**src/rtl/os_array_pkg.sv**
```systemverilog
// Shared types and helpers for the output-stationary array sequencer.
// Latency: n/a (declarations only).
// Backpressure: n/a.
package os_array_pkg;

    localparam int ELEM_W = 32;

    // One 16.16 fixed-point matrix element; moved, never interpreted.
    typedef logic [ELEM_W-1:0] elem_t;

    // Sequencer state encoding.
    typedef logic [2:0] state_t;
    localparam state_t ST_IDLE    = 3'd0;
    localparam state_t ST_FEED    = 3'd1;
    localparam state_t ST_DRAIN   = 3'd2;
    localparam state_t ST_SHIFT   = 3'd3;
    localparam state_t ST_COLLECT = 3'd4;

    // Element (r,c) of a row-major flat matrix lives at element slot r*n+c.
    function automatic int unsigned flat_idx(input int unsigned r, input int unsigned c,
                                             input int unsigned n);
        return r * n + c;
    endfunction

endpackage

```
**src/rtl/os_array_sequencer_feeder.sv**
```systemverilog
// Skewed wavefront lane generator for the N x N output-stationary array.
// Latency: combinational; the parent registers the lanes.
// Backpressure: none; one wavefront step per evaluated step index.
module os_skew_feeder
    import os_array_pkg::*;
#(
    parameter int N      = 3,
    parameter int DATA_W = 32,
    parameter int T_W    = 8
) (
    input  logic [T_W-1:0]          t,
    input  logic                    active,
    input  logic [N*N*DATA_W-1:0]   iact_mat,
    input  logic [N*N*DATA_W-1:0]   weight_mat,
    output logic [N*DATA_W-1:0]     iact_v,
    output logic [N*DATA_W-1:0]     weight_v,
    output logic [N-1:0]            valid_v
);

    // Lane i carries inner index k = t - i; matching on (i,k) keeps every select constant.
    always_comb begin
        iact_v   = '0;
        weight_v = '0;
        valid_v  = '0;
        for (int i = 0; i < N; i++) begin
            for (int k = 0; k < N; k++) begin
                if (active && (int'(t) == i + k)) begin
                    valid_v[i] = 1'b1;
                    iact_v[i*DATA_W +: DATA_W]   = iact_mat[flat_idx(i, k, N)*DATA_W +: DATA_W];
                    weight_v[i*DATA_W +: DATA_W] = weight_mat[flat_idx(k, i, N)*DATA_W +: DATA_W];
                end
            end
        end
    end

endmodule

```
**src/rtl/os_array_sequencer.sv**
```systemverilog
// Runs one product on the N x N output-stationary array: feed, drain, shift, collect.
// Latency: start accept to shift_acc = 2N-1 + DRAIN_CYCLES + 1 cycles; collect bounded by TIMEOUT_CYCLES.
// Backpressure: start accepted only while ready (IDLE); out_valid has no stall, missing beats end in timeout.
module os_array_sequencer
    import os_array_pkg::*;
#(
    parameter int N              = 3,
    parameter int DATA_W         = 32,
    parameter int DRAIN_CYCLES   = 4,
    parameter int TIMEOUT_CYCLES = 64
) (
    input  logic                    clock,
    input  logic                    reset,
    input  logic                    start,
    output logic                    ready,
    input  logic [N*N*DATA_W-1:0]   iact_mat,
    input  logic [N*N*DATA_W-1:0]   weight_mat,
    output logic [N*DATA_W-1:0]     iact_in,
    output logic [N*DATA_W-1:0]     weight_in,
    output logic [N-1:0]            in_valid,
    output logic                    shift_acc,
    input  logic [DATA_W-1:0]       data_out,
    input  logic                    out_valid,
    output logic [N*N*DATA_W-1:0]   result_mat,
    output logic                    done,
    output logic                    error
);

    localparam int NN = N * N;
    localparam int MW = NN * DATA_W;
    localparam int LW = N * DATA_W;
    // One width wide enough for the feed step, drain count, collect timer and beat count.
    localparam int CW = $clog2(TIMEOUT_CYCLES + DRAIN_CYCLES + 2*N + NN + 1);

    localparam logic [CW-1:0] ONE        = CW'(1);
    localparam logic [CW-1:0] LAST_STEP  = CW'(2*N - 2);
    localparam logic [CW-1:0] LAST_DRAIN = CW'(DRAIN_CYCLES - 1);
    localparam logic [CW-1:0] LAST_WAIT  = CW'(TIMEOUT_CYCLES - 1);
    localparam logic [CW-1:0] LAST_BEAT  = CW'(NN - 1);

    state_t          state_q, state_d;
    logic [CW-1:0]   step_q, step_d;     // feed step t, drain count, or collect timer
    logic [CW-1:0]   beat_q, beat_d;
    logic [MW-1:0]   iact_lat_q, iact_lat_d;
    logic [MW-1:0]   weight_lat_q, weight_lat_d;
    logic [LW-1:0]   iact_in_q, iact_in_d;
    logic [LW-1:0]   weight_in_q, weight_in_d;
    logic [N-1:0]    in_valid_q, in_valid_d;
    logic            shift_q, shift_d;
    logic [MW-1:0]   result_q, result_d;
    logic            done_q, done_d;
    logic            error_q, error_d;

    logic [LW-1:0]   feed_iact;
    logic [LW-1:0]   feed_weight;
    logic [N-1:0]    feed_valid;

    os_skew_feeder #(
        .N      (N),
        .DATA_W (DATA_W),
        .T_W    (CW)
    ) u_feeder (
        .t          (step_q),
        .active     (state_q == ST_FEED),
        .iact_mat   (iact_lat_q),
        .weight_mat (weight_lat_q),
        .iact_v     (feed_iact),
        .weight_v   (feed_weight),
        .valid_v    (feed_valid)
    );

    // Next-state, counters, matrix latch, collector and registered array-side outputs.
    always_comb begin
        state_d      = state_q;
        step_d       = step_q;
        beat_d       = beat_q;
        iact_lat_d   = iact_lat_q;
        weight_lat_d = weight_lat_q;
        iact_in_d    = feed_iact;
        weight_in_d  = feed_weight;
        in_valid_d   = feed_valid;
        shift_d      = 1'b0;
        result_d     = result_q;
        done_d       = done_q;
        error_d      = error_q;

        case (state_q)
            ST_IDLE: begin
                if (start) begin
                    state_d      = ST_FEED;
                    iact_lat_d   = iact_mat;
                    weight_lat_d = weight_mat;
                    step_d       = '0;
                    beat_d       = '0;
                    result_d     = '0;
                    done_d       = 1'b0;
                    error_d      = 1'b0;
                end
            end
            ST_FEED: begin
                if (step_q == LAST_STEP) begin
                    state_d = ST_DRAIN;
                    step_d  = '0;
                end else begin
                    step_d = step_q + ONE;
                end
            end
            ST_DRAIN: begin
                if (step_q == LAST_DRAIN) begin
                    state_d = ST_SHIFT;
                    step_d  = '0;
                end else begin
                    step_d = step_q + ONE;
                end
            end
            ST_SHIFT: begin
                shift_d = 1'b1;
                state_d = ST_COLLECT;
                step_d  = '0;
                beat_d  = '0;
            end
            ST_COLLECT: begin
                // The array drains bottom-right first, so beat b fills slot NN-1-b.
                if (out_valid) begin
                    for (int b = 0; b < NN; b++) begin
                        if (beat_q == CW'(b)) begin
                            result_d[(NN-1-b)*DATA_W +: DATA_W] = data_out;
                        end
                    end
                    beat_d = beat_q + ONE;
                end
                if (out_valid && (beat_q == LAST_BEAT)) begin
                    state_d = ST_IDLE;
                    done_d  = 1'b1;
                    error_d = 1'b0;
                end else if (step_q == LAST_WAIT) begin
                    state_d = ST_IDLE;
                    done_d  = 1'b1;
                    error_d = 1'b1;
                end else begin
                    step_d = step_q + ONE;
                end
            end
            default: begin
                state_d = ST_IDLE;
            end
        endcase
    end

    // State register; reset abandons any run in flight and clears the result.
    always_ff @(posedge clock) begin
        if (reset) begin
            state_q      <= ST_IDLE;
            step_q       <= '0;
            beat_q       <= '0;
            iact_lat_q   <= '0;
            weight_lat_q <= '0;
            iact_in_q    <= '0;
            weight_in_q  <= '0;
            in_valid_q   <= '0;
            shift_q      <= 1'b0;
            result_q     <= '0;
            done_q       <= 1'b0;
            error_q      <= 1'b0;
        end else begin
            state_q      <= state_d;
            step_q       <= step_d;
            beat_q       <= beat_d;
            iact_lat_q   <= iact_lat_d;
            weight_lat_q <= weight_lat_d;
            iact_in_q    <= iact_in_d;
            weight_in_q  <= weight_in_d;
            in_valid_q   <= in_valid_d;
            shift_q      <= shift_d;
            result_q     <= result_d;
            done_q       <= done_d;
            error_q      <= error_d;
        end
    end

    assign ready      = (state_q == ST_IDLE);
    assign iact_in    = iact_in_q;
    assign weight_in  = weight_in_q;
    assign in_valid   = in_valid_q;
    assign shift_acc  = shift_q;
    assign result_mat = result_q;
    assign done       = done_q;
    assign error      = error_q;

endmodule

```
**config.mk**
```make
export PLATFORM = asap7
export DESIGN_NAME = os_array_sequencer
export DESIGN_NICKNAME = d
export VERILOG_FILES = /design/src/rtl/os_array_pkg.sv /design/src/rtl/os_array_sequencer_feeder.sv /design/src/rtl/os_array_sequencer.sv
export SDC_FILE = /design/constraint.sdc
export NUM_CORES = 2
export LEC_CHECK = 0
export BUFFER_PORTS_ARGS = -buffer_cell BUFx2_ASAP7_75t_R
export CORE_AREA = 1.5 1.5 36.4 36.6
export CORNER = TC
export DETAILED_ROUTE_END_ITERATION = 10
export DIE_AREA = 0 0 37.9 38.1
export PLACE_DENSITY_LB_ADDON = 0.08
export SYNTH_ARGS = -nofsm -noshare
export SYNTH_HDL_FRONTEND = slang
export SYNTH_SLANG_ARGS = --single-unit
```
**constraint.sdc**
```tcl
# times in ps, capacitances in fF
create_clock -name clock -period 410 [get_ports clock]
set_input_delay 20.5 -clock clock [delete_from_list [all_inputs] [get_ports clock]]
set_output_delay 20.5 -clock clock [all_outputs]
set_load 2 [all_outputs]
```
; ---- After elaboration in Yosys (flattened, before gate mapping)
; Index checks and enable logic that the tools add are counted.
[classes]
add_sub_neg = 2
n_eq_ne = 35
mux = 60
reduce_logical = 26
[ops]
columns = cell, count
row1 = $mux W32, 27
row2 = $mux W288, 2
row3 = $pmux W288 S2, 1
row4 = $eq A7 B3 Y1 const B, 7
row5 = $reduce_and A4 Y1, 11
row6 = $mux W7, 6
row7 = $pmux W7 S5, 1
row8 = $ne A2 B2 Y1 const B, 15
row9 = $eq A7 B2 Y1 const B, 4
row10 = $pmux W7 S3, 1
row11 = $mux W3, 5
row12 = $pmux W3 S5, 1
row13 = $add A7 B1 Y7 const B, 2
row14 = $eq A7 B4 Y1 const B, 2
row15 = $logic_not A7 Y1, 2
row16 = $mux W1, 14
row17 = $eq A7 B1 Y1 const B, 1
row18 = $eq A7 B6 Y1 const B, 1
row19 = $eq A3 B2 Y1 const B, 2
row20 = $logic_and A1 B1 Y1, 6
row21 = $reduce_and A3 Y1, 2
row22 = $reduce_bool A5 Y1, 1
row23 = $pmux W1 S2, 2
row24 = $eq A3 B1 Y1 const B, 1
row25 = 6 further kinds, 6
[totals]
reg_bits = 1079
inputBits = 612
output_inout_bits = 487
elab_cells = 143

; ---- Longest topological paths before layout
[depth]
ltp_word = 5
depth_mapped = 9
ltp_nobuf = 6

; ---- Cells and area by module
; A second synthesis with hierarchy kept.
[hier_totals]
cells_unflattened = 5198
area_unflattened_um2 = 666.102
[modules_own_cells]
columns = module, n_inst, cells_each, area_each_um2, seq_area_each_um2
row1 = os_array_sequencer, 1, 4570, 599.500, 314.636
row2 = os_skew_feeder, 1, 628, 66.601, 0.000

; ---- Worst setup path before layout
; No wires, ideal clock.
[synth_path]
kind = flip-flop to flip-flop
start = register state_q[1]
end = register iact_in_q[51], in the netlist iact_in[51]
setup_ps = 20.8
t_arrival_ps = 290.4
required_time_ps = 389.2
path_slack_ps = 98.8
stages_incl_launch_ff = 9
n_path_buf = 2
synth_period_minus_slack_ps = 311.2
path_cell_list = DFFHQNx1 > INVx1 > OR4x1 > OR2x2 > OR3x1 > BUFx6f > BUFx3 > OA222x2 > NOR2x2
[synth_via]
elab_chain_len = 5
elab_cells_between_ends = 7
classes_between = 1 x eq/ne / 3 x mux / 3 x reduce/logical
[synth_lines]
columns = element, line
row1 = from (decl), os_array_sequencer.sv:41  ; state_t state_q, state_d;
row2 = from (signal assigned), os_array_sequencer.sv:166  ; state_q <= state_d;
row3 = $eq A3 B1 Y1 (*), os_array_sequencer.sv:64  ; .active (state_q == ST_FEED),
row4 = $logic_and A1 B1 Y1, os_array_sequencer_feeder.sv:27  ; if (active && (int'(t) == i + k)) begin
row5 = $mux W32 (2 in series), os_array_sequencer_feeder.sv:27
row6 = $mux W32 (*), os_array_sequencer_feeder.sv:27
row7 = to (signal assigned), os_array_sequencer.sv:171  ; iact_in_q <= iact_in_d;
row8 = to (decl), os_array_sequencer.sv:46  ; logic [LW-1:0] iact_in_q, iact_in_d;
; Every way passes the cells marked *; elsewhere a longest branch is shown, timed or not.
; A chain may end at the register's enable or synchronous reset.

; ---- Worst setup path in the final report
[layout_path]
start = register step_q[0]
end = register iact_in_q[14], in the netlist iact_in[14]
[layout_via]
elab_chain_len = 5
elab_cells_between_ends = 9
classes_between = 2 x eq/ne / 3 x mux / 4 x reduce/logical
[layout_lines]
columns = element, line
row1 = from (decl), os_array_sequencer.sv:42  ; logic [CW-1:0] step_q, step_d;
row2 = from (signal assigned), os_array_sequencer.sv:167  ; step_q <= step_d;
row3 = $logic_not A7 Y1, os_array_sequencer_feeder.sv:27
row4 = $logic_and A1 B1 Y1, os_array_sequencer_feeder.sv:27
row5 = $mux W32 (2 in series), os_array_sequencer_feeder.sv:27
row6 = $mux W32 (*), os_array_sequencer_feeder.sv:27
; Marked as above.

==> run_results.csv <==
group,metric,value,unit
status,outcome,"finished with violations",
status,failed_checks,"max-slew violations, negative setup slack",
die,die_area,1444,um2
global_routing,pin_count_of_the_biggest_net_entering_global_routing,120,
power_and_ir_drop,post-layout-total-power,12.91,mW
yosys,synth_seq_area_share,50.26,%
clock_tree,cts_htree_levels,2,
layout,stdcell_area,893.3,um2
sta,layout_setup_ws,-28.70,ps
sta,clock_skew,12.37,ps
global_routing,grt_remaining_overflow,0,
sta,maxClockFrequency,2279,MHz
sta,setup_viol,34,
global_routing,first_global_vias,45600,
layout,drive_above_1_share,62.43,%
setup_path,critical_path.n_buffers_inverters,3,
worst_hold_path,hold_path_class,"primary input to flip-flop",
die,core_area,1215,um2
sta,finalHoldViolCount,0,
setup_path,kind_of_end_point_of_the_critical_path,"flip-flop",
setup_path,critical_path_arrival,524,ps
power_and_ir_drop,leakagePower,808.9,nW
sta,timing_worst_slew_pin_value,325.5,ps
sta,maxSlewHeadroom,-1.715,%
clock_tree,cts_max_path_buffers,3,
die,die_y,38.10,um
layout,layout-area-overhead-vs-synth,42.70,%
yosys,post_synth.cell_area_avg,0.1412,um2
setup_path,path_class,"flip-flop to flip-flop",
layout,layout.nets,8262,
layout,n_antenna_cell,0,
detailed_routing,drt_drc_violations_left,0,
place,area_after_detailed_placement,697.4,um2
die,row_count,129,
setup_path,cp_data_required_time,496,ps
clock_tree,clockRootBuffer,"BUFx8_ASAP7_75t_R",
setup_path,reg2reg_setup_slack,-29,ps
setup_path,cp_slowest_stage_delay,62,ps
flow_run,drv_cap,0,
sta,hold_slack,8.688,ps
power_and_ir_drop,power-per-cell-area,14450,nW/um2
detailed_routing,antenna_left,0,
detailed_routing,route.detailed.vias_per_inst,7.385,
setup_path,setup.worst_path.start_class,"flip-flop",
yosys,synth_area,626.0,um2
clock_tree,cts_buffers,56,
yosys,yosys_warnings,1,
setup_path,critical-path-top-delay-family,"buffers and inverters",
clock_tree,cts.clk_slew.worst_paths,19,ps
place,portBuffers,1098,
clock_tree,tritoncts,"built",
detailed_routing,via_count,59170,
clock_tree,insertion_delay,113,ps
yosys,syn-num-nets,5047,
detailed_routing,drt_pre_antenna_iters,5,
setup_path,critical_path.slowest_cell,"OA21x2_ASAP7_75t_R",
power_and_ir_drop,irDropWorstVdd,0.006601,V
die,ioPinCount,1099,
detailed_routing,drt_iter0_drc,2049,
yosys,ys_ff_latch,1079,
sta,fin_crit,438.7,ps
setup_path,cell_breakdown_of_the_critical_path,"BUFx3 > INVx3 > BUFx10 > OA21x2 > AO21x1 > AOI211x1",
global_routing,grt_usage,15.16,%
sta,slew_violations,11,
sta,tns,-403.0,ps
yosys,post_synth_inst_count,4435,
place,dpl.hpwl,13330,um
layout,final_util,73.52,%
yosys,synth_cell_type_count,31,
sta,timing.final.crit_share,107.0,%
detailed_routing,routed_wl,22100,um
setup_path,critPathMaxFanout,83,
die,initial_core_util,51.52,%
clock_tree,cts.sink_count,1079,
die,die_width,37.90,um
place,globalplace.congestion,0.6005,
detailed_routing,post_dr_wirelength_cell,2.758,um
global_routing,grt_first_pass_wirelength,27250,um
## worst paths after layout
check | from | to | cells after the start
worst max-delay path | step_q[0] | iact_in[14] | 6
worst min-delay path | iact_mat[6] | iact_lat_q[6] | 6
worst max register to register | step_q[0] | iact_in[14] | 6
worst min register to register | iact_lat_q[83] | iact_in[19] | 1
## stage by stage
step	std cells	worst slack, ps
after floorplan	4435	98.80
after global placement	5546	31.42
after detailed placement	5546	28.52
after CTS	6774	28.46
after global routing	8012	-29.92
final	8012	-28.70
## what timing repair did
action | in CTS | in global routing
hold endpoints to repair | 886 | 879
setup buffers | 0 | 3
gates resized for setup | 0 | 2
hold buffers | 1131 | 1235
setup endpoints to repair | 0 | 10
## final cells by class
class	instances	area (um2)
fill	5217	321.7
sequential	1079	314.7
timing repair buffer	3555	264.8
multi-input combinational	2451	259.0
clock buffer	89	22.51
inverter	507	22.28
tap	323	9.419
clock inverter	8	0.6415
## registers in the layout, summed over array words and instances (netlist names)
register      flops
state_q           3
iact_lat_q      288
step_q            7
in_valid          3
shift_acc         1
iact_in          96
result_mat      288
weight_lat_q    288
done              1
beat_q            7
error             1
weight_in        96
## layout by cell type (no fill, tap or decap), types with 24 or more instances in the layout
master and n:
OAI22x1_ASAP7_75t_R 69, NAND2x1_ASAP7_75t_R 849, AOI211x1_ASAP7_75t_R 64, AND3x1_ASAP7_75t_R 47, NOR2x2_ASAP7_75t_R 24, AO21x1_ASAP7_75t_R 130, AND2x2_ASAP7_75t_R 62, BUFx6f_ASAP7_75t_R 42
OA222x2_ASAP7_75t_R 59, OA211x2_ASAP7_75t_R 865, OA21x2_ASAP7_75t_R 119, NOR2x1_ASAP7_75t_R 92, BUFx3_ASAP7_75t_R 37, DFFHQNx1_ASAP7_75t_R 1078, BUFx2_ASAP7_75t_R 3473, BUFx16f_ASAP7_75t_R 52
INVx1_ASAP7_75t_R 503
## worst min-delay path: cells and delay by family
family | cells | cell delay (ps)
compound gates | 1 | 29
buf+inv | 5 | 85
## power breakdown
part / leakage (nW) / internal, mW / switching (mW)
clock: 35.3 / 1.15 / 1.09
sequential: 242 / 4.70 / 0.637
combinational: 531 / 2.70 / 2.64
## cell families after synthesis
family	synth area share, %
compound gates	25.36
buf+inv	8.384
flops	50.26
simple gates	15.99
## synth_stat cells
library cell	n	area (um2)
BUFx4f_ASAP7_75t_R	9	1.050
AO32x1_ASAP7_75t_R	4	0.4666
OR2x2_ASAP7_75t_R	6	0.5249
AND5x1_ASAP7_75t_R	3	0.3499
AO22x1_ASAP7_75t_R	1	0.1312
OR3x1_ASAP7_75t_R	17	1.487
NAND3x1_ASAP7_75t_R	2	0.3208
OAI21x1_ASAP7_75t_R	4	0.4666
NAND2x2_ASAP7_75t_R	2	0.2916
AND2x4_ASAP7_75t_R	1	0.1458
OR4x1_ASAP7_75t_R	7	0.7144
OA211x2_ASAP7_75t_R	865	100.9
NOR2x2_ASAP7_75t_R	24	3.499
AND2x2_ASAP7_75t_R	62	5.424
OR5x1_ASAP7_75t_R	1	0.1166
OA21x2_ASAP7_75t_R	119	12.15
DFFHQNx1_ASAP7_75t_R	1079	314.6
AND3x1_ASAP7_75t_R	47	4.112
NAND2x1_ASAP7_75t_R	849	74.27
AO21x1_ASAP7_75t_R	134	11.72
AOI21x1_ASAP7_75t_R	8	0.9331
AND4x1_ASAP7_75t_R	8	0.8165
BUFx2_ASAP7_75t_R	335	24.42
BUFx6f_ASAP7_75t_R	2	0.2916
OA222x2_ASAP7_75t_R	59	10.32
BUFx3_ASAP7_75t_R	52	4.549
OAI22x1_ASAP7_75t_R	69	10.06
AOI211x1_ASAP7_75t_R	64	11.20
AO221x1_ASAP7_75t_R	3	0.4374
INVx1_ASAP7_75t_R	507	22.18
NOR2x1_ASAP7_75t_R	92	8.048
## per-layer routing
layer / global-route usage, % / wire length, um
M2: 32.63 / 6539
M3: 29.30 / 10590
M4: 7.550 / 3573
M5: 5.157 / 1368
M6: 0 / 26
M7: 0 / 3
Note: power is estimated with default switching activity, not from simulation.
